**src/rtl/neopix_pkg.sv**
```systemverilog
// Shared definitions for the NeoPixel frame controller: FSM encoding,
// pixel field layout and the brightness scaling helper.
package neopix_pkg;

  typedef enum logic [2:0] {
    ST_IDLE      = 3'd0,
    ST_SWAP      = 3'd1,
    ST_START     = 3'd2,
    ST_WAIT_BUSY = 3'd3,
    ST_SEND      = 3'd4
  } state_t;

  localparam int PIX_W = 24;
  localparam int R_LSB = 16;
  localparam int G_LSB = 8;
  localparam int B_LSB = 0;

  // (c * b) >> 8, so full brightness trims the top code by one step
  function automatic logic [7:0] scale_chan(input logic [7:0] c, input logic [7:0] b);
    logic [15:0] prod;
    prod = {8'h00, c} * {8'h00, b};
    return prod[15:8];
  endfunction

endpackage

```
**src/rtl/neopix_pixel_ram.sv**
```systemverilog
// Double-buffer pixel store: one write port, one registered read port.
// The buffer select is the MSB of both addresses.
module neopix_pixel_ram
  import neopix_pkg::*;
#(
  parameter int AW = 3,
  parameter int DW = PIX_W
) (
  input  logic          clk_i,
  input  logic          wr_en_i,
  input  logic [AW:0]   wr_addr_i,
  input  logic [DW-1:0] wr_data_i,
  input  logic [AW:0]   rd_addr_i,
  output logic [DW-1:0] rd_data_o
);

  logic [DW-1:0] mem [0:(2**(AW+1))-1];

  // Host write into whichever buffer the caller addresses
  always_ff @(posedge clk_i) begin
    if (wr_en_i) mem[wr_addr_i] <= wr_data_i;
  end

  // Registered read, first pipeline stage of the pixel path
  always_ff @(posedge clk_i) begin
    rd_data_o <= mem[rd_addr_i];
  end

endmodule

```
**src/rtl/neopix_frame_ctrl.sv**
```systemverilog
// Frame scheduler and pixel source for a WS2812/SK6812 serial driver.
// Host fills the back buffer, commit swaps buffers between frames, frames
// also start from the auto-refresh timer.
// Optional build macro: NEOPIX_BRIGHTNESS_EN scales each channel by
// brightness_i in the second pixel stage; without it that stage is a plain
// register and brightness_i is ignored.
//
// state     | meaning
// ----------+-----------------------------------------------------
// IDLE      | no frame in flight, waiting for commit or refresh
// SWAP      | flip front/back buffer, consume the pending commit
// START     | one-cycle start pulse, latch frame length
// WAIT_BUSY | waiting for driver to go busy, bounded by timeout
// SEND      | driver transmitting, waiting for busy to drop
module neopix_frame_ctrl
  import neopix_pkg::*;
#(
  parameter int NUM_LEDS      = 8,
  parameter int FRAME_PERIOD  = 833333,
  parameter int START_TIMEOUT = 16384,
  localparam int AW = $clog2(NUM_LEDS)
) (
  input  logic          clk_i,
  input  logic          reset_i,
  input  logic          wr_en_i,
  input  logic [AW-1:0] wr_addr_i,
  input  logic [23:0]   wr_data_i,
  input  logic          commit_i,
  input  logic          auto_refresh_i,
  input  logic [AW-1:0] led_count_i,
  input  logic [7:0]    brightness_i,
  output logic          commit_pending_o,
  output logic          frame_done_o,
  output logic          timeout_o,
  output logic          drv_start_o,
  input  logic          drv_busy_i,
  input  logic          drv_data_request_i,
  input  logic [AW-1:0] drv_address_i,
  output logic [7:0]    drv_red_o,
  output logic [7:0]    drv_green_o,
  output logic [7:0]    drv_blue_o,
  output logic [AW-1:0] drv_led_count_o
);

  localparam int RW = $clog2(FRAME_PERIOD);
  localparam int TW = $clog2(START_TIMEOUT);
  localparam logic [RW-1:0] REFRESH_LAST = RW'(FRAME_PERIOD - 1);
  localparam logic [TW-1:0] WAIT_LOAD    = TW'(START_TIMEOUT - 1);

  state_t        state_q, state_d;
  logic          front_sel_q;
  logic          pending_q;
  logic [RW-1:0] refresh_tmr_q;
  logic [TW-1:0] wait_tmr_q;
  logic          refresh_due, timeout_hit, frame_end, wr_in_range;
  logic [23:0]   rd_data, pix_d, pix_q;
  logic          unused_data_request;

  assign unused_data_request = drv_data_request_i;

  assign refresh_due = (refresh_tmr_q == REFRESH_LAST);
  assign timeout_hit = (state_q == ST_WAIT_BUSY) && !drv_busy_i && (wait_tmr_q == '0);
  assign frame_end   = (state_q == ST_SEND) && !drv_busy_i;
  assign wr_in_range = ({1'b0, wr_addr_i} < (AW+1)'(NUM_LEDS));

  // Next-state logic; swaps only leave IDLE so a frame never tears
  always_comb begin
    state_d = state_q;
    case (state_q)
      ST_IDLE: begin
        if (led_count_i != '0) begin
          if (pending_q)                         state_d = ST_SWAP;
          else if (auto_refresh_i && refresh_due) state_d = ST_START;
        end
      end
      ST_SWAP:      state_d = ST_START;
      ST_START:     state_d = ST_WAIT_BUSY;
      ST_WAIT_BUSY: begin
        if (drv_busy_i)             state_d = ST_SEND;
        else if (wait_tmr_q == '0)  state_d = ST_IDLE;
      end
      ST_SEND:      if (!drv_busy_i) state_d = ST_IDLE;
      default:      state_d = ST_IDLE;
    endcase
  end

  // State register
  always_ff @(posedge clk_i) begin
    if (reset_i) state_q <= ST_IDLE;
    else         state_q <= state_d;
  end

  // Buffer select and commit bookkeeping; a new commit beats the clear
  always_ff @(posedge clk_i) begin
    if (reset_i) begin
      front_sel_q <= 1'b0;
      pending_q   <= 1'b0;
    end else begin
      if (state_q == ST_SWAP) front_sel_q <= ~front_sel_q;
      if (commit_i)                pending_q <= 1'b1;
      else if (state_q == ST_SWAP) pending_q <= 1'b0;
    end
  end

  // Refresh timer restarts on entry to START so starts land exactly one period apart
  always_ff @(posedge clk_i) begin
    if (reset_i)                   refresh_tmr_q <= '0;
    else if (state_d == ST_START)  refresh_tmr_q <= '0;
    else if (!refresh_due)         refresh_tmr_q <= refresh_tmr_q + 1'b1;
  end

  // Busy-wait down-counter, loaded in START, terminal count at zero
  always_ff @(posedge clk_i) begin
    if (reset_i)                                         wait_tmr_q <= '0;
    else if (state_q == ST_START)                        wait_tmr_q <= WAIT_LOAD;
    else if (state_q == ST_WAIT_BUSY && wait_tmr_q != '0) wait_tmr_q <= wait_tmr_q - 1'b1;
  end

  // Status outputs and per-frame length latch
  always_ff @(posedge clk_i) begin
    if (reset_i) begin
      frame_done_o    <= 1'b0;
      timeout_o       <= 1'b0;
      drv_led_count_o <= '0;
    end else begin
      frame_done_o <= frame_end;
      if (timeout_hit)          timeout_o       <= 1'b1;
      if (state_q == ST_START)  drv_led_count_o <= led_count_i;
    end
  end

  assign drv_start_o      = (state_q == ST_START);
  assign commit_pending_o = pending_q;

  neopix_pixel_ram #(.AW(AW), .DW(PIX_W)) u_ram (
    .clk_i     (clk_i),
    .wr_en_i   (wr_en_i && wr_in_range),
    .wr_addr_i ({~front_sel_q, wr_addr_i}),
    .wr_data_i (wr_data_i),
    .rd_addr_i ({front_sel_q, drv_address_i}),
    .rd_data_o (rd_data)
  );

`ifdef NEOPIX_BRIGHTNESS_EN
  assign pix_d = {scale_chan(rd_data[R_LSB +: 8], brightness_i),
                  scale_chan(rd_data[G_LSB +: 8], brightness_i),
                  scale_chan(rd_data[B_LSB +: 8], brightness_i)};
`else
  logic unused_brightness;
  assign unused_brightness = ^brightness_i;
  assign pix_d = rd_data;
`endif

  // Second pixel stage, cleared on reset so the driver sees black
  always_ff @(posedge clk_i) begin
    if (reset_i) pix_q <= '0;
    else         pix_q <= pix_d;
  end

  assign drv_red_o   = pix_q[R_LSB +: 8];
  assign drv_green_o = pix_q[G_LSB +: 8];
  assign drv_blue_o  = pix_q[B_LSB +: 8];

endmodule

```
**config.mk**
```make
export PLATFORM = asap7
export DESIGN_NAME = neopix_frame_ctrl
export DESIGN_NICKNAME = d
export VERILOG_FILES = /design/src/rtl/neopix_pkg.sv /design/src/rtl/neopix_pixel_ram.sv /design/src/rtl/neopix_frame_ctrl.sv
export SDC_FILE = /design/constraint.sdc
export NUM_CORES = 1
export LEC_CHECK = 0
export BUFFER_PORTS_ARGS = -buffer_cell BUFx4_ASAP7_75t_R
export CAP_MARGIN = 20
export CORE_UTILIZATION = 45
export CORNER = WC
export DETAILED_ROUTE_END_ITERATION = 10
export HOLD_SLACK_MARGIN = 12.0
export PLACE_DENSITY = 0.68
export SYNTH_ARGS = -nofsm -noshare
export SYNTH_HDL_FRONTEND = slang
export SYNTH_SLANG_ARGS = --single-unit
```
**constraint.sdc**
```tcl
# times in ps, capacitances in fF
create_clock -name clk_i -period 387 [get_ports clk_i]
set_input_delay 38.7 -clock clk_i [delete_from_list [all_inputs] [get_ports clk_i]]
set_output_delay 38.7 -clock clk_i [all_outputs]
set_load 1 [all_outputs]
```
Word level (Yosys, flattened, before mapping) --
Memory sizes are Yosys's and may differ from the RTL's. A register that Yosys moved wholly into a read port is not among the register bits. Index checks and enable logic that the tools add are counted.
Storage, ports and cells: bits in registers 68, latch bits 0, memory bits (writable) 384, ROM bits 0, output and inout port bits 31, memories kept 1
Cells by class: $add $sub $neg 2, multiply operators 0, divide/modulo/power cells 0, $lt $le $gt $ge 0, equal/unequal tests 6, shifts and indexed selects 0, muxes and demuxes 13, bitwise gates (word level) 1, reductions and logical operators 13
Memories:
- u_ram.mem | depth 16, width 24, rd ports 1, clocked after Yosys merged registers in 1, write ports 1, line neopix_pixel_ram.sv:17 | logic [DW-1:0] mem [0:(2**(AW+1))-1];
Operators by type and width (number):
- 14-bit two-way mux | 2
- 20-bit by 1-bit adder with 20-bit output (second input constant) | 1
- 20-bit == test (second input constant) | 1
- 3-bit two-way mux | 6
- 3-bit one-hot mux with 5 select lines | 1
- 14-bit zero test | 1
- 14-bit nonzero test | 1
- 14-bit by 1-bit subtractor with 14-bit output (second input constant) | 1
- 3-bit by 2-bit == test with 1-bit output (second input constant) | 3
- 1-bit logical AND | 5
- 1-bit two-way mux | 4
- 2-bit nonzero test | 2
- 3-bit by 1-bit == test with 1-bit output (second input constant) | 1
- 3-bit == test (second input constant) | 1
- 3-bit zero test | 1
- 3-bit nonzero test | 1
- 2-bit OR reduction | 1
- 1-bit zero test | 1
- 1-bit inverter | 1

Logic depth before layout (Yosys ltp) --
Gate-level depths: netlist of run 1.
word-level depth 8, depth in mapped cells 9

Modules after synthesis --
Synthesis of run 1 repeated with hierarchy kept, for this count alone.
Unflattened totals: cell total of the unflattened synthesis 2390, area total of the unflattened synthesis 310.029 sq um
By module, submodules not included:
- neopix_pixel_ram | instances 1, cells an instance 2058, area an instance 267.193 sq um, seq. area each 118.973 sq um
- neopix_frame_ctrl | instances 1, cells an instance 332, area an instance 42.836 sq um, seq. area each 19.829 sq um

Worst setup path before layout of run 1 --
OpenSTA, ideal clock, no wires.
kind reg-to-reg, from register refresh_tmr_q[0], to register refresh_tmr_q[19], data arrival time 419.2 ps, data required time 359.6 ps, slack -59.7 ps, stages on the path, launching flop included 7, buffers on the path 1, clock period less this slack 446.7 ps, cell sequence DFFHQNx1 > OR4x2 > OR2x2 > BUFx6f > OR5x1 > XOR2x2 > AND2x4
Between the ends: longest elaborated chain between the ends 8, elaborated cells between the ends (all ways) 9, those cells by class add/sub (1); eq/ne (2); mux (4); reduce/logical (2)
RTL lines:
- from (decl) | line neopix_frame_ctrl.sv:53 | logic [RW-1:0] refresh_tmr_q;
- from (signal assigned) | line neopix_frame_ctrl.sv:109 | else if (!refresh_due) refresh_tmr_q <= refresh_tmr_q + 1'b1;
- 20-bit == test | line neopix_frame_ctrl.sv:61 | assign refresh_due = (refresh_tmr_q == REFRESH_LAST);
- 1-bit logical AND | line neopix_frame_ctrl.sv:73 | else if (auto_refresh_i && refresh_due) state_d = ST_START;
- 3-bit two-way mux | line neopix_frame_ctrl.sv:73
- 3-bit two-way mux | line neopix_frame_ctrl.sv:72 | if (pending_q) state_d = ST_SWAP;
- 3-bit two-way mux | line neopix_frame_ctrl.sv:71 | if (led_count_i != '0) begin
- 3-bit one-hot mux with 5 select lines | line neopix_frame_ctrl.sv:69 | case (state_q)
- 3-bit by 2-bit == test with 1-bit output | line neopix_frame_ctrl.sv:108 | else if (state_d == ST_START) refresh_tmr_q <= '0;
- 2-bit OR reduction (no line)
Several ways; a longest one is shown, not always the timed one. A chain may end at the register's enable or synchronous reset.

Final worst setup path of run 1 --
from register refresh_tmr_q[4], to register refresh_tmr_q[19]
The elaborated chain is that of the path after synthesis.

==> results of run 1 <==
-- cell type report --
type,instances,share of cell area
Timing Repair Buffer,306,0.08517
Clock inverter,10,0.003259
Tap cell,241,0.02067
Inverter,229,0.02972
Clock buffer,40,0.03066
Sequential cell,476,0.4083
Multi-Input combinational cell,1528,0.4222
-- state kept, by name (all words and copies together) (netlist names) --
name	flops
drv_led_count_o	3
frame_done_o	1
u_ram.mem	384
pix_q	24
refresh_tmr_q	20
timeout_o	1
state_q	3
u_ram.rd_data_o	24
commit_pending_o	1
wait_tmr_q	14
front_sel_q	1
-- logic make-up after synthesis --
family,share of synthesized area
AOI/OAI and AO/OA,0.2261
xor gates and xnor gates,0.004743
buffers and inverters,0.08343
DFF,0.4515
and+or+nand+nor,0.2342
-- metal layers --
layer | vias to the layer above | track usage | part of all wire
M1 | 8242 | - | -
M2 | 11210 | 0.2198 | 0.40
M3 | 869 | 0.2011 | 0.51
M4 | 96 | 0.01234 | 0.068
M5 | 0 | 0.01245 | 0.020
M6 | 0 | 0 | 0
M7 | - | 0 | 0
-- cell usage in the layout (no fill, tap or decap), drive strengths merged --
cell	Yosys	routed
AND2	19	19
AND3	52	52
AND4	6	6
AND5	6	6
AO21	459	460
AOI21	8	8
AOI221	1	1
BUF	203	346
CKINVDC	0	1
DFFHQN	476	476
INV	229	238
NAND2	197	197
NAND3	1	1
NOR2	415	415
OA21	32	32
OA211	181	183
OA31	1	1
OAI21	31	31
OR2	29	29
OR3	59	59
OR4	16	16
OR5	3	3
XNOR2	5	5
XOR2	4	4
-- per-stage QoR --
step | power (mW) | area [um^2] | hold WS (ps) | worst slack, ps | instances
global route | 4.623 | 340.0 | 15.17 | -32.41 | 2830
finish | 4.483 | 340.0 | 20.29 | -17.29 | 2830
floorplan | 3.418 | 307.5 | 41.56 | -59.65 | 2433
CTS | 4.465 | 338.5 | 14.43 | -17.24 | 2819
detailed placement | 3.614 | 321.1 | 67.42 | -38.00 | 2691
global placement | 3.594 | 321.1 | 67.34 | -35.14 | 2691
-- critical path, cell delays in order, from the launching register on --
cell and delay (ps):
DFFHQNx1 83, BUFx2 39, OR4x1 55, OR2x2 44, OR5x1 80, XOR2x2 55, AND2x4 26
-- power by group --
group / switching [mW] / leakage, nW / internal [mW]
clock network: 0.403 / 237 / 0.454
registers: 0.313 / 1480 / 1.94
logic: 0.544 / 2230 / 0.821
total: 1.26 / 3940 / 3.22
-- worst max-delay path by stage --
stage                            startpoint  slack (ps)  depth (start not counted)           endpoint
after floorplan            refresh_tmr_q[0]         -60                          6  refresh_tmr_q[19]
after global placement    refresh_tmr_q[15]         -35                          5  refresh_tmr_q[19]
after detailed placement  refresh_tmr_q[15]         -38                          5  refresh_tmr_q[19]
after CTS                  refresh_tmr_q[8]         -17                          5  refresh_tmr_q[19]
after global routing       refresh_tmr_q[5]         -32                          6  refresh_tmr_q[19]
final                      refresh_tmr_q[4]         -17                          6  refresh_tmr_q[19]
-- what timing repair did --
action / in CTS / in global routing
endpoints found under the hold margin: 397 / 0
hold buffers: 68 / 0
gates resized for setup: 6 / 18
gates cloned: 2 / 2
endpoints found under the setup margin: 35 / 56
setup buffers: 8 / 9
pin swaps: 9 / 14
==> flow_summary.toml, run 1 <==
[routing]
wl_m4_um = 428
drc = 0
avgViaCountPerCell = 7.214
drtAntennaViolNets = 0
first_pass_iters = 4
wl_per_cell_um = 2.216
wl_m2_mm = 2.530
via_count = 20420
routed_wl_mm = 6.271
dr_wl_m3_mm = 3.185
drt_iter0_drc = 485

[critical_path]
path_max_fanout = 4
ff2ff_path_depth = 6
r2r_slack_ps = -17
r2r_end = "refresh_tmr_q[19]"
end_kind = "flip-flop"
worstPathArrival_ps = 527
crit_path_start_kind = "flip-flop"
crit_type = "reg -> reg"
r2r-start = "refresh_tmr_q[4]"
cp.required_ps = 510

[sta]
setup_viol = 17
period_minus_slack_ps = 404.3
finalCritPeriodShare = 1.045
rsz0062_at_grt = "true"
max_freq_mhz = 2473
slew_headroom = 0.3422
setup-tns-final_ps = -113.6
fin_worst_skew_ps = 16.35
final_max_slew_viol_count = 0
setup_slack_ps = -17.29
tightest_slew_ps = 210.5
hold_viol_final = 0

[yosys]
ys.warnings.count = 1
synth.largest_area_cell = "DFFHQNx1"
ys.flop_type = "DFFHQNx1"
synth_top_area_frac = 0.4515
ys_types = 35
seq_area_frac_synth = 0.4515
synth_area_leaders = "DFFHQNx1 (45%), AO21x1 (13%), NOR2x1 (12%), OA211x2 (6.9%), NAND2x1 (5.6%)"
synth.most_common_cell = "DFFHQNx1"
yosys_register_bits = 476
syn_inst = 2433
syn_nets = 2481
synthTopCellsByCount = "DFFHQNx1 (476), AO21x1 (458), NOR2x1 (415)"
syn_area_um2 = 307.4
synthArstFlopShare = 0
syn_avg_cell_area_um2 = 0.1263

[layout]
fill_cells = 3316
diodes = 0
fin_util = 0.5029
drive_above_1_share = 0.2549
register_area_um2 = 138.8
final_nets = 2616
areaGrowthSynthToFinish_pct = 10.60
multi_input_area_um2 = 143.5

[clocking]
cts_tree = "built"
clkTransAtPathRegs_ps = 26
cts_max_path_buffers = 3
cts_buffers = 27
htreeDepth = 1
root_buffer = "BUFx8"
clk_latency_ps = 144
clock_sinks = 476

[worst_hold_path]
min_path_cells = 5
worstHoldEndpoint = "state_q[1]"
min_path_type = "in -> reg"
holdCritStartpoint = "auto_refresh_i"

[floorplanning]
die_h_um = 28.14
die_area_um2 = 791.6
die_w_um = 28.14
num_rows = 96
start_util = 0.4547
core_um2 = 676.0
ioPinCount = 79

[grt]
grt_pass1_vias = 18810
overflow = 0
grt_max_degree = 49
grt_usage = 0.09238
grt_pass1_wl_mm = 9.676

[placed_design]
port_buffers = 69
dp_hpwl_mm = 4.007
gp_congestion = 0.5553

[power]
ir_drop_mv = 5.361
power_density_nw_per_um2 = 13190
p_leak_nw = 3943

[status]
violations = "negative setup slack"
status = "complete, but fails checks"

[flow_run]
max_cap_viol_count = 0
(Power assumes the default switching activity.)
==> run 2, diff against run 1 <==
Settings changed: CORE_MARGIN from default to 3.
==> run 2 against run 1 <==
Effect of this change:
- the run still ends with negative setup slack unresolved
- non-clock buffer count is 4 lower
- die area is 30% higher
- routed wire length is 3.9% higher
- critical path type unchanged
- setup slack worse by 11 ps
- via count is 0.72% higher
- register-to-register slack worse by 11 ps
- cell count is 0.32% lower
- total power is 0.61% higher
- combinational power hardly changed
- global-route usage is 2.1 points lower
==> flow_summary.toml, run 2 (synthesized netlist as in run 1, its figures left out) <==
[layout]
final_nets = 2612
drive_above_1_share = 0.2544
final_common_cell = "DFFHQNx1"
reg_top3 = "u_ram.mem: 384 flops, pix_q: 24 flops, u_ram.rd_data_o: 24 flops"
areaGrowthSynthToFinish_pct = 10.48
largest_reg_flops = 384
fin_util = 0.5077
regMostFlops = "u_ram.mem"
fin_area_um2 = 339.6
diodes = 0
final_cell_mix = "DFFHQNx1 (475), AO21x1 (458), NOR2x1 (413)"

[floorplanning]
ioPinCount = 79
die_h_um = 32.14
die_w_um = 32.14
die_area_um2 = 1033
core_um2 = 669.0
num_rows = 95
start_util = 0.4595

[clocking]
clkTransAtPathRegs_ps = 23
clk_latency_ps = 142
root_buffer = "BUFx8"
clock_sinks = 476
cts_max_path_buffers = 3
cts_buffers = 27
cts_tree = "built"
htreeDepth = 1

[power]
p_leak_nw = 3958
power_density_nw_per_um2 = 13280
totalPowerFinal_mw = 4.510
ir_drop_mv = 7.086

[sta]
final_max_slew_viol_count = 0
hold_viol_final = 0
rsz0062_at_grt = "true"
slew_headroom = 0.3622
max_freq_mhz = 2406
tightest_slew_ps = 204.1
setup_slack_ps = -28.71
fin_worst_skew_ps = 15.62
setup_viol = 13
period_minus_slack_ps = 415.7
finalCritPeriodShare = 1.074

[critical_path]
ff2ff_path_depth = 5
path_max_fanout = 3
cp.required_ps = 513
crit_top_cell = "OR5x1"
crit_type = "reg -> reg"
crit_cells = 5
crit_path_start_kind = "flip-flop"
crit_chain = "OR4x1 -> OR5x1 -> OR5x1 -> XOR2x2 -> AND2x4"
r2r_slack_ps = -29
end_kind = "flip-flop"
cp_num_buf_inv = 0
slowest_stage = "DFFHQNx1"
worst_path_largest_cell_delay_ps = 84
cp_top_family = "simple AND/OR/NAND/NOR gates"
worstPathArrival_ps = 542

[routing]
wl_per_cell_um = 2.310
drc = 0
avgViaCountPerCell = 7.289
drtAntennaViolNets = 0
drt_iter0_drc = 591
first_pass_iters = 4
wl_m4_um = 487
dr_wl_m3_mm = 3.239
via_count = 20560
routed_wl_mm = 6.516
wl_m2_mm = 2.652

[flow_run]
max_cap_viol_count = 0

[grt]
top_usage_layer = "M2"
overflow = 0
grt_usage = 0.07178
use_m2 = 0.1696
grt_max_degree = 53
grt_pass1_vias = 18680
grt_pass1_wl_mm = 9.863
gr-usage-m3 = 0.1521
use_m4 = 0.01142

[placed_design]
dp_hpwl_mm = 4.132
gp_congestion = 0.5546
place_area_um2 = 318.2
pre_cts_ws_ps = -37.31
port_buffers = 69

[status]
status = "complete, but fails checks"
violations = "negative setup slack"

[worst_hold_path]
min_path_cells = 6
min_path_type = "in -> reg"
[run 2: cell count changes in the layout (fill, tap and decap cells not counted), sizes merged]
cell	delta
CKINVDC	-1
BUF	+1
OA211	+1
INV	-6
AO21	-1
[run 2: power by group]
group	total [mW]	internal (mW)	switching, mW
combinational	1.35	0.806	0.541
sequential	2.26	1.94	0.311
clock	0.904	0.511	0.393
total	4.51	3.26	1.25
[run 2: final timing paths]
kind | startpoint | endpoint
worst max-delay path | refresh_tmr_q[15] | refresh_tmr_q[19]
worst min-delay path | drv_busy_i | frame_done_o
worst max register to register | refresh_tmr_q[15] | refresh_tmr_q[19]
worst min register to register | u_ram.rd_data_o[12] | pix_q[12]
[run 2: per-stage QoR]
stage	TNS (ps)	hold slack (ps)	std cells
floorplan	-490.5	41.56	2433
global placement	-393.2	67.49	2671
detailed placement	-489.4	67.42	2671
CTS	-107.4	14.56	2804
global route	-311.0	13.00	2821
finish	-104.9	21.97	2821
[run 2: worst reg2reg max path, stage by stage, from the launching register on]
cell and delay, ps:
DFFHQNx1 84, OR4x1 70, OR5x1 81, OR5x1 83
XOR2x2 56, AND2x4 26
[run 2: area by class of cell]
class                           count  area (um^2)
Multi-Input combinational cell   1528        143.7
Inverter                          229        10.15
Fill cell                        3366        329.4
Clock inverter                      3       0.2624
Clock buffer                       45        11.91
Timing Repair Buffer              302        27.85
Sequential cell                   476        138.8
Tap cell                          238        6.940
[run 2: what timing repair did]
item | 4_1_cts | 5_1_grt
setup buffers | 12 | 13
pin swaps | 16 | 16
hold buffers | 71 | 2
cloned | 2 | 4
gates resized for setup | 17 | 37
setup endpoints to repair | 40 | 104
hold endpoints to repair | 398 | 1
[run 2: layer usage]
| layer | share of wire | up-vias |
|---|---|---|
| M5 | 0.021 | 0 |
| M1 | - | 8235 |
| M7 | 0 | - |
| M2 | 0.41 | 11340 |
| M6 | 0 | 0 |
| M3 | 0.50 | 896 |
| M4 | 0.075 | 87 |
==> run 3, diff against run 2 <==
Settings changed: RECOVER_POWER from default to 100.
==> run 3 against run 2 <==
Effect of this change:
- the run still ends with negative setup slack unresolved
- fmax up 0.35%
- cell count is the same
- clock-buffer cell count stayed put
- largest power group unchanged
==> flow_summary.toml, run 3 (synthesized netlist as in run 1, its figures left out) <==
[status]
status = "complete, but fails checks"
violations = "negative setup slack"

[floorplanning]
die_w_um = 32.14
die_area_um2 = 1033
num_rows = 95
die_h_um = 32.14
ioPinCount = 79
start_util = 0.4595
core_um2 = 669.0

[layout]
regMostFlops = "u_ram.mem"
fin_area_um2 = 339.3
final_cell_mix = "DFFHQNx1 (475), AO21x1 (458), NOR2x1 (414)"
fin_util = 0.5071
final_cells = 2821
largest_reg_flops = 384
diodes = 0
areaGrowthSynthToFinish_pct = 10.36
reg_top3 = "u_ram.mem: 384 flops, pix_q: 24 flops, u_ram.rd_data_o: 24 flops"
drive_above_1_share = 0.2532
final_common_cell = "DFFHQNx1"
final_nets = 2612

[sta]
fin_worst_skew_ps = 15.35
setup-tns-final_ps = -772.5
setup_viol = 94
period_minus_slack_ps = 414.3
setup_slack_ps = -27.28
max_freq_mhz = 2414
tightest_slew_ps = 295.4
final_max_slew_viol_count = 0
rsz0062_at_grt = "true"
hold_ws_ps = 21.89
hold_viol_final = 0
slew_headroom = 0.07680
finalCritPeriodShare = 1.070

[routing]
avgViaCountPerCell = 7.279
wl_per_cell_um = 2.306
first_pass_iters = 4
drtAntennaViolNets = 0
routed_wl_mm = 6.505
drc = 0
drt_iter0_drc = 587
via_count = 20530

[power]
power.switching_mw = 1.244
ir_drop_mv = 7.054
switching_share = 0.2760
seqPwrFrac = 0.501
combPwrFrac = 0.299
p_leak_nw = 3942
internal_power_mw = 3.259
power_density_nw_per_um2 = 13290
clockPowerShare = 0.201

[grt]
grt_usage = 0.07178
overflow = 0
grt_pass1_vias = 18680
grt_max_degree = 53
grt_pass1_wl_mm = 9.863

[flow_run]
max_cap_viol_count = 0

[critical_path]
end_kind = "flip-flop"
crit_type = "reg -> reg"
path_max_fanout = 3
worstPathArrival_ps = 540
cp.required_ps = 513
crit_path_start_kind = "flip-flop"

[clocking]
cts_max_path_buffers = 3
clkTransAtPathRegs_ps = 23
cts_buffers = 27
cts_tree = "built"
clock_sinks = 476
clk_latency_ps = 142
root_buffer = "BUFx8"
htreeDepth = 1

[placed_design]
port_buffers = 69
dpl.cell_count = 2671
place_area_um2 = 318.2
dp_hpwl_mm = 4.132
gp_congestion = 0.5546

[worst_hold_path]
min_path_type = "in -> reg"
-- run 3: worst max-delay path: stages, from the launching register on --
cell      delay (ps)
DFFHQNx1          84
OR4x1             70
OR5x1             81
OR5x1             83
XOR2x2            56
AND2x4            26
-- run 3: what timing repair did --
| action | 4_1_cts | 5_1_grt |
|---|---|---|
| setup endpoints to repair | 40 | 104 |
| hold endpoints to repair | 398 | 1 |
| pin swaps | 16 | 16 |
| gates resized for setup | 17 | 37 |
| hold buffers | 71 | 2 |
| setup buffers | 12 | 13 |
| gates cloned | 2 | 4 |
-- run 3: metrics by stage --
step | setup slack, ps | power [mW]
after global routing | -37.22 | 4.651
after CTS | -25.15 | 4.506
after global placement | -36.12 | 3.584
final | -27.28 | 4.507
after detailed placement | -37.31 | 3.603
after floorplan | -59.65 | 3.418
-- run 3: power groups by stage --
stage               logic, mW  clock network (mW)  registers [mW]
floorplan                1.14                   0            2.28
global placement         1.29                   0            2.29
detailed placement       1.31                   0            2.30
CTS                      1.33               0.913            2.26
global route             1.42               0.947            2.28
finish                   1.35               0.904            2.26
-- run 3: cell type report --
| type | count | area [um^2] |
|---|---|---|
| Timing Repair Buffer | 302 | 27.64 |
| Multi-Input combinational cell | 1528 | 143.6 |
| Clock buffer | 45 | 11.91 |
| Sequential cell | 476 | 138.8 |
| Fill cell | 3370 | 329.7 |
| Clock inverter | 3 | 0.2624 |
| Inverter | 229 | 10.12 |
| Tap cell | 238 | 6.940 |
-- run 3: worst paths after layout --
| path | from | end | slack [ps] | depth (start not counted) |
|---|---|---|---|---|
| max | refresh_tmr_q[15] | refresh_tmr_q[19] | -27 | 5 |
| min | drv_busy_i | frame_done_o | 22 | 6 |
| max reg2reg | refresh_tmr_q[15] | refresh_tmr_q[19] | -27 | 5 |
| min reg2reg | u_ram.rd_data_o[12] | pix_q[12] | 65 | 1 |
-- run 3: metal layers --
metal,routed length [um],up-vias,GRT usage
M7,0,-,0
M6,0,0,0
M5,142,0,0.01216
M4,479,80,0.01142
M3,3227,873,0.1521
M2,2655,11350,0.1696
M1,-,8235,-
